==> src/rtl/if_id_stage_if.sv <==
// Signal bundle between fetch/hazard sources and the IF/ID stage.
// IFID_PERF_CNT_EN adds the stallCount/flushCount performance counters.
interface if_id_stage_if #(
  parameter int DATA_WIDTH = 16,
  parameter int REG_ADDR_W = 3
);
  logic [DATA_WIDTH-1:0] PC4;
  logic [DATA_WIDTH-1:0] instruction;
  logic                  branchTaken;
  logic                  idexMemRead;
  logic [REG_ADDR_W-1:0] idexRt;
  logic [DATA_WIDTH-1:0] outputPC4;
  logic [DATA_WIDTH-1:0] outputInstruction;
  logic                  validOut;
  logic                  pcWrite;
  logic                  bubble;
`ifdef IFID_PERF_CNT_EN
  logic [15:0]           stallCount;
  logic [15:0]           flushCount;
`endif

  modport master (
    output PC4, instruction, branchTaken, idexMemRead, idexRt,
`ifdef IFID_PERF_CNT_EN
    input  stallCount, flushCount,
`endif
    input  outputPC4, outputInstruction, validOut, pcWrite, bubble
  );

  modport slave (
    input  PC4, instruction, branchTaken, idexMemRead, idexRt,
`ifdef IFID_PERF_CNT_EN
    output stallCount, flushCount,
`endif
    output outputPC4, outputInstruction, validOut, pcWrite, bubble
  );
endinterface

==> src/rtl/if_id_stage.sv <==
// IF/ID pipeline register (negedge) with load-use stall FSM and branch flush.
// Define IFID_PERF_CNT_EN to build the saturating stall/flush counters.
module if_id_stage #(
  parameter int                    DATA_WIDTH = 16,
  parameter int                    REG_ADDR_W = 3,
  parameter int                    RS_LSB     = 9,
  parameter int                    RT_LSB     = 6,
  parameter logic [DATA_WIDTH-1:0] NOP_INSTR  = 16'h0000
) (
  input  logic          clock,
  input  logic          reset,
  if_id_stage_if.slave  bus
);

  typedef enum logic {RUN = 1'b0, STALL = 1'b1} stateT;

  stateT                 state;
  stateT                 nextState;
  logic [DATA_WIDTH-1:0] pc4Reg;
  logic [DATA_WIDTH-1:0] instrReg;
  logic                  validReg;
  logic [REG_ADDR_W-1:0] rsField;
  logic [REG_ADDR_W-1:0] rtField;
  logic                  hazard;
  logic                  stallReq;

  // Hazard compare against the held instruction; register 0 is deliberately not excluded
  always_comb begin
    rsField   = instrReg[RS_LSB +: REG_ADDR_W];
    rtField   = instrReg[RT_LSB +: REG_ADDR_W];
    hazard    = validReg & bus.idexMemRead &
                ((bus.idexRt == rsField) | (bus.idexRt == rtField));
    stallReq  = 1'b0;
    nextState = RUN;
    case (state)
      RUN: begin
        stallReq = hazard;
        if (bus.branchTaken) begin
          nextState = RUN;
        end else if (hazard) begin
          nextState = STALL;
        end else begin
          nextState = RUN;
        end
      end
      STALL:   nextState = RUN;
      default: nextState = RUN;
    endcase
  end

  // FSM state register
  always_ff @(negedge clock or posedge reset) begin
    if (reset) begin
      state <= RUN;
    end else begin
      state <= nextState;
    end
  end

  // Pipeline data registers: flush beats stall, stall holds everything
  always_ff @(negedge clock or posedge reset) begin
    if (reset) begin
      pc4Reg   <= '0;
      instrReg <= NOP_INSTR;
      validReg <= 1'b0;
    end else if (bus.branchTaken) begin
      pc4Reg   <= bus.PC4;
      instrReg <= NOP_INSTR;
      validReg <= 1'b0;
    end else if (!stallReq) begin
      pc4Reg   <= bus.PC4;
      instrReg <= bus.instruction;
      validReg <= 1'b1;
    end
  end

`ifdef IFID_PERF_CNT_EN
  // Saturating performance counters, cleared only by reset
  always_ff @(negedge clock or posedge reset) begin
    if (reset) begin
      bus.stallCount <= 16'h0000;
      bus.flushCount <= 16'h0000;
    end else if (bus.branchTaken) begin
      if (bus.flushCount != 16'hFFFF) begin
        bus.flushCount <= bus.flushCount + 16'h0001;
      end
    end else if (stallReq) begin
      if (bus.stallCount != 16'hFFFF) begin
        bus.stallCount <= bus.stallCount + 16'h0001;
      end
    end
  end
`endif

  assign bus.outputPC4         = pc4Reg;
  assign bus.outputInstruction = instrReg;
  assign bus.validOut          = validReg;
  assign bus.pcWrite           = ~stallReq;
  assign bus.bubble            = stallReq;

endmodule
==> src/flat_wrapper.sv <==
// flat-port wrapper written by rule: the top's interface ports become plain ports
module if_id_stage_flat 
#(
  parameter int                    DATA_WIDTH = 16,
  parameter int                    REG_ADDR_W = 3,
  parameter int                    RS_LSB     = 9,
  parameter int                    RT_LSB     = 6,
  parameter logic [DATA_WIDTH-1:0] NOP_INSTR  = 16'h0000
)
  (clock, reset, bus_PC4, bus_instruction, bus_branchTaken, bus_idexMemRead, bus_idexRt, bus_outputPC4, bus_outputInstruction, bus_validOut, bus_pcWrite, bus_bubble);
  if_id_stage_if #(.DATA_WIDTH(DATA_WIDTH), .REG_ADDR_W(REG_ADDR_W)) bus_i ();
  input  logic clock;
  input  logic reset;
  input wire logic [$bits(bus_i.PC4)-1:0] bus_PC4;
  input wire logic [$bits(bus_i.instruction)-1:0] bus_instruction;
  input wire logic [$bits(bus_i.branchTaken)-1:0] bus_branchTaken;
  input wire logic [$bits(bus_i.idexMemRead)-1:0] bus_idexMemRead;
  input wire logic [$bits(bus_i.idexRt)-1:0] bus_idexRt;
  output wire logic [$bits(bus_i.outputPC4)-1:0] bus_outputPC4;
  output wire logic [$bits(bus_i.outputInstruction)-1:0] bus_outputInstruction;
  output wire logic [$bits(bus_i.validOut)-1:0] bus_validOut;
  output wire logic [$bits(bus_i.pcWrite)-1:0] bus_pcWrite;
  output wire logic [$bits(bus_i.bubble)-1:0] bus_bubble;
  assign bus_i.PC4 = bus_PC4;
  assign bus_i.instruction = bus_instruction;
  assign bus_i.branchTaken = bus_branchTaken;
  assign bus_i.idexMemRead = bus_idexMemRead;
  assign bus_i.idexRt = bus_idexRt;
  assign bus_outputPC4 = bus_i.outputPC4;
  assign bus_outputInstruction = bus_i.outputInstruction;
  assign bus_validOut = bus_i.validOut;
  assign bus_pcWrite = bus_i.pcWrite;
  assign bus_bubble = bus_i.bubble;
  if_id_stage #(.DATA_WIDTH(DATA_WIDTH), .REG_ADDR_W(REG_ADDR_W), .RS_LSB(RS_LSB), .RT_LSB(RT_LSB), .NOP_INSTR(NOP_INSTR)) u_core (.clock(clock), .reset(reset), .bus(bus_i));
endmodule
==> config.mk <==
export PLATFORM = ihp-sg13g2
export DESIGN_NAME = if_id_stage_flat
export DESIGN_NICKNAME = d
export VERILOG_FILES = /design/src/rtl/if_id_stage_if.sv /design/src/rtl/if_id_stage.sv /design/src/flat_wrapper.sv
export SDC_FILE = /design/constraint.sdc
export NUM_CORES = 1
export LEC_CHECK = 0
export ABC_AREA = 1
export BUFFER_PORTS_ARGS = -buffer_cell sg13g2_buf_2
export CAP_MARGIN = 15
export CORE_MARGIN = 24
export CORE_UTILIZATION = 44
export DETAILED_ROUTE_END_ITERATION = 7
export PLACE_DENSITY = 0.77
export SLEW_MARGIN = 20
export SYNTH_ARGS = -nofsm -noshare
export SYNTH_HDL_FRONTEND = slang
export SYNTH_SLANG_ARGS = --single-unit
==> constraint.sdc <==
create_clock -name clock -period 0.9 [get_ports clock]
set_clock_uncertainty 0.05 [all_clocks]
set_input_delay 0.045 -clock clock [delete_from_list [all_inputs] [get_ports clock]]
set_output_delay 0.045 -clock clock [all_outputs]
set_load 0.01 [all_outputs]
==> Yosys cells after proc, flatten, opt, wreduce, memory -nomap -nowiden <==
Index checks and enable logic that the tools add are counted.
{ "totals": {"regBits": 34, "inputBits": 39, "out_inout_bits": 35, "wordCells": 22} }
{ "classes": {"eq_ne": 3, "n_mux": 10, "n_bitwise": 5} }
{ "op_table": {"columns": ["op", "n"], "rows": [
  ["2-to-1 mux 16 bit", 4],
  ["equality test 3 bit", 2],
  ["2-to-1 mux 1 bit", 5],
  ["bitwise AND 1 bit", 2],
  ["!= test 2 bit (second input constant)", 1],
  ["NOT 1 bit", 2],
  ["one-hot mux 1 bit (2 select lines)", 1],
  ["OR 1 bit", 1]
]} }

==> Depth between registers and ports, before layout <==
{ "depth": {"depth_word": 6, "ltp_mapped": 8, "depth_no_buf": 6} }

==> impl_results.md <==
- Syn Area/Cell: roughly 17 um^2
- Max-fanout violation count: 0
- Total power: ~4200 uW
- Final setup fails: between 60 and 70
- Total number of vias: about 2200
- Initial DRT Pass Iterations: 4
- Synth top area cells: dfrbpq_1 (57%), nand2_1 (15%), nand4_1 (12%), nor2b_1 (3.4%), xnor2_1 (3.0%)
- Antenna viol nets, final: 0
- Routed length per placed instance: between 20 and 30 um
- # Taps: 0
- Core Box Area: 6130 um^2
- Die W: about 130 um
- All-Layer GR Usage: 7.47%
- Row cnt: 20
- Synth cell count leaders: nand2_1 (58), dfrbpq_1 (34), nand4_1 (32)
- Vias in the first global route: about 1900
- Layout cell share with drive strength beyond 1: approximately 45%
- CTS root buffer: buf_4
- Critical path cell sequence: xnor2_1 > nand3_1 > nand2_2 > buf_8 > nand2_2 > buf_2 > buf_8
- Routed vias/inst: about 5.7
- LEAKAGE: 0.115 uW
- Failing checks: negative setup slack
- Slew Limit Fails: 0
- Number of nets in the layout: 414
- Multi-input gate area: 1170 um^2
- TritonCTS Buffers: 9
- First-pass GRT wire length: between 10000 and 15000 um
- CP Data Required Time: ~0.81 ns
- HPWL after DPL: between 5000 and 6000 um
- Power Density: 779 nW/um^2
- H-tree levels: 3
- TritonCTS clock tree: done
- Final Hold Viols: 0
- Worst Setup Start Kind: register
- Place WS: -0.529 ns
- I/O pins: 74
- Bufs and invs on worst path: 3
- Worst vdd ir: ~8.6 mV
- Critical path class: reg2out
- Clk pin slew, worst setup/hold paths: ~0.050 ns
- Worst-skew pair later-pin latency: between 0.2 and 0.25 ns
- Critical Path Max Stage Delay: roughly 0.22 ns
- Post-synth top area share: between 50 and 60%
- Most used DFF post-synth: dfrbpq_1
- Mapped Nets: 212
- Sequential fraction of the synthesis area: 57.4%
- Outcome: finished, violations left
- Leading area contributor after synthesis: dfrbpq_1
- Hold WC Path Type: reg2reg
- Netlist cell types: 12
- Synth warnings: 1
- # diodes: 0
- Fin area: ~5400 um^2
- Slew @ Worst Pin: a little under 0.2 ns
- Crit Path Max Fanout: 3
- CP Capture Type: output port
- Worst setup margin: -0.778 ns
- Clk buf depth: 2
- Post-Syn Instances: 173
- Worst Path Arrival: ~1.6 ns
- DRC viols: 0
- Register area: between 1500 and 2000 um^2
- Clock sink total: 34
- Cell Area, Synth: around 2900 um^2
- RSZ-0062 raised after global routing: yes
- Cell with the most instances after synthesis: nand2_1
- Fill cells: approximately 160
- Drt initial violations: between 150 and 200
- Synthesized flop and latch total: 34
- Area grow syn2layout: 87.2%
- Worst path top cell family by delay: simple AND/OR/NAND/NOR gates
- Initial antenna violation count: 0
- Area of the die: roughly 17000 um^2
- Initial Util: ~47%
- Slowest CP cell: dfrbpq_2
- Die Y: 129 um
- Final wirelength: about 11000 um
- RePlAce Congestion: between 0.5 and 0.6
- Post-DP Area: about 4000 um^2
- Gr ovfl total: 0
- Rel. slew slack: between 90% and 100%
- PortBufs: 73
- Largest net degree at the start of global routing: 9
- Max Cap Viol: 0
## path summary, 6_finish.rpt
check                                                             from                                           to  slack (ns)  cells after the start
setup / recovery           u_core.bus.outputInstruction[8]$_DFFE_NP0P_                                  bus_pcWrite       -0.78                      7
max in group asynchronous                                        reset         u_core.bus.outputPC4[13]$_DFFE_NP0P_        0.15                      3
hold / removal             u_core.bus.outputInstruction[0]$_DFFE_NP0P_  u_core.bus.outputInstruction[0]$_DFFE_NP0P_        0.30                      3
min in group asynchronous                                        reset  u_core.bus.outputInstruction[6]$_DFFE_NP0P_        0.47                      2
setup reg to reg           u_core.bus.outputInstruction[8]$_DFFE_NP0P_                       u_core.state$_DFF_NP0_       -0.43                     10
hold reg to reg            u_core.bus.outputInstruction[0]$_DFFE_NP0P_  u_core.bus.outputInstruction[0]$_DFFE_NP0P_        0.30                      3
## where the power goes
part	total, uW	switching [uW]	internal [uW]
sequential	2200	48.6	2150
clock	1210	706	507
combinational	818	329	489
total	4230	1080	3150
## layout by cell type, fill, tap and decap left out, types with 3 or more instances in the layout
cell / count
dfrbpq_1: 16
nand2_2: 28
nand3_1: 9
xnor2_1: 6
buf_1: 64
buf_8: 44
dfrbpq_2: 18
nand4_1: 32
nor2b_1: 10
buf_4: 11
inv_1: 40
nand2_1: 32
buf_2: 61
inv_4: 3
## state kept, by name, summed over array words and instances, names as in the netlist
signal                        cells
u_core.bus.outputInstruction     16
u_core.bus.outputPC4             16
u_core.bus.validOut               1
u_core.state                      1
## worst register-to-register path: stages, from the launching register on
cell,delay [ns]
dfrbpq_2,0.22
xnor2_1,0.13
nand3_1,0.14
nand2_2,0.08
buf_1,0.08
buf_2,0.08
nand3_1,0.12
buf_8,0.13
buf_16,0.08
buf_8,0.07
inv_4,0.02
## routing by layer
metal | routed length (um) | global-route usage [%] | vias up | share of wire, %
Metal1 | - | - | 1025 | -
Metal2 | 6040 | 20.1 | 1007 | 55
Metal3 | 4170 | 10.9 | 141 | 38
Metal4 | 793 | 0 | 0 | 7.2
Metal5 | 0 | 0 | - | 0
## per-stage QoR
stage	instances	util, %	hold WS [ns]	TNS [ns]
3_5_place_dp	279	65.3	0.234	-18.93
5_1_grt	379	88.5	0.330	-24.98
4_1_cts	358	80.0	0.298	-16.83
2_1_floorplan	173	-	0.249	-10.96
3_3_place_gp	279	65.3	0.231	-17.68
6_report	379	88.5	0.302	-23.26
## cell families (layout without fill, tap and decap cells)
kind of cell / Yosys count / in the layout / synth area share, %
simple gates: 113 / 113 / 33.9
flops: 34 / 34 / 57.4
buf+inv: 20 / 226 / 5.69
xor+xnor: 6 / 6 / 3.00
## area by class of cell
| type | count | area share (%) |
|---|---|---|
| clock buffer | 9 | 2.41 |
| clock inverter | 40 | 4.01 |
| inverter | 4 | 0.735 |
| multi-input combinational | 119 | 21.5 |
| sequential | 34 | 31.3 |
| timing repair buffer | 173 | 40.1 |
## repair_timing
action                     4_1_cts  5_1_grt
hold buffers                     0        0
gates cloned                     0        0
pin swaps                        6       12
setup buffers                   32       24
setup endpoints to repair       68       68
gates resized for setup         38       50
(Power assumes the default switching activity.)
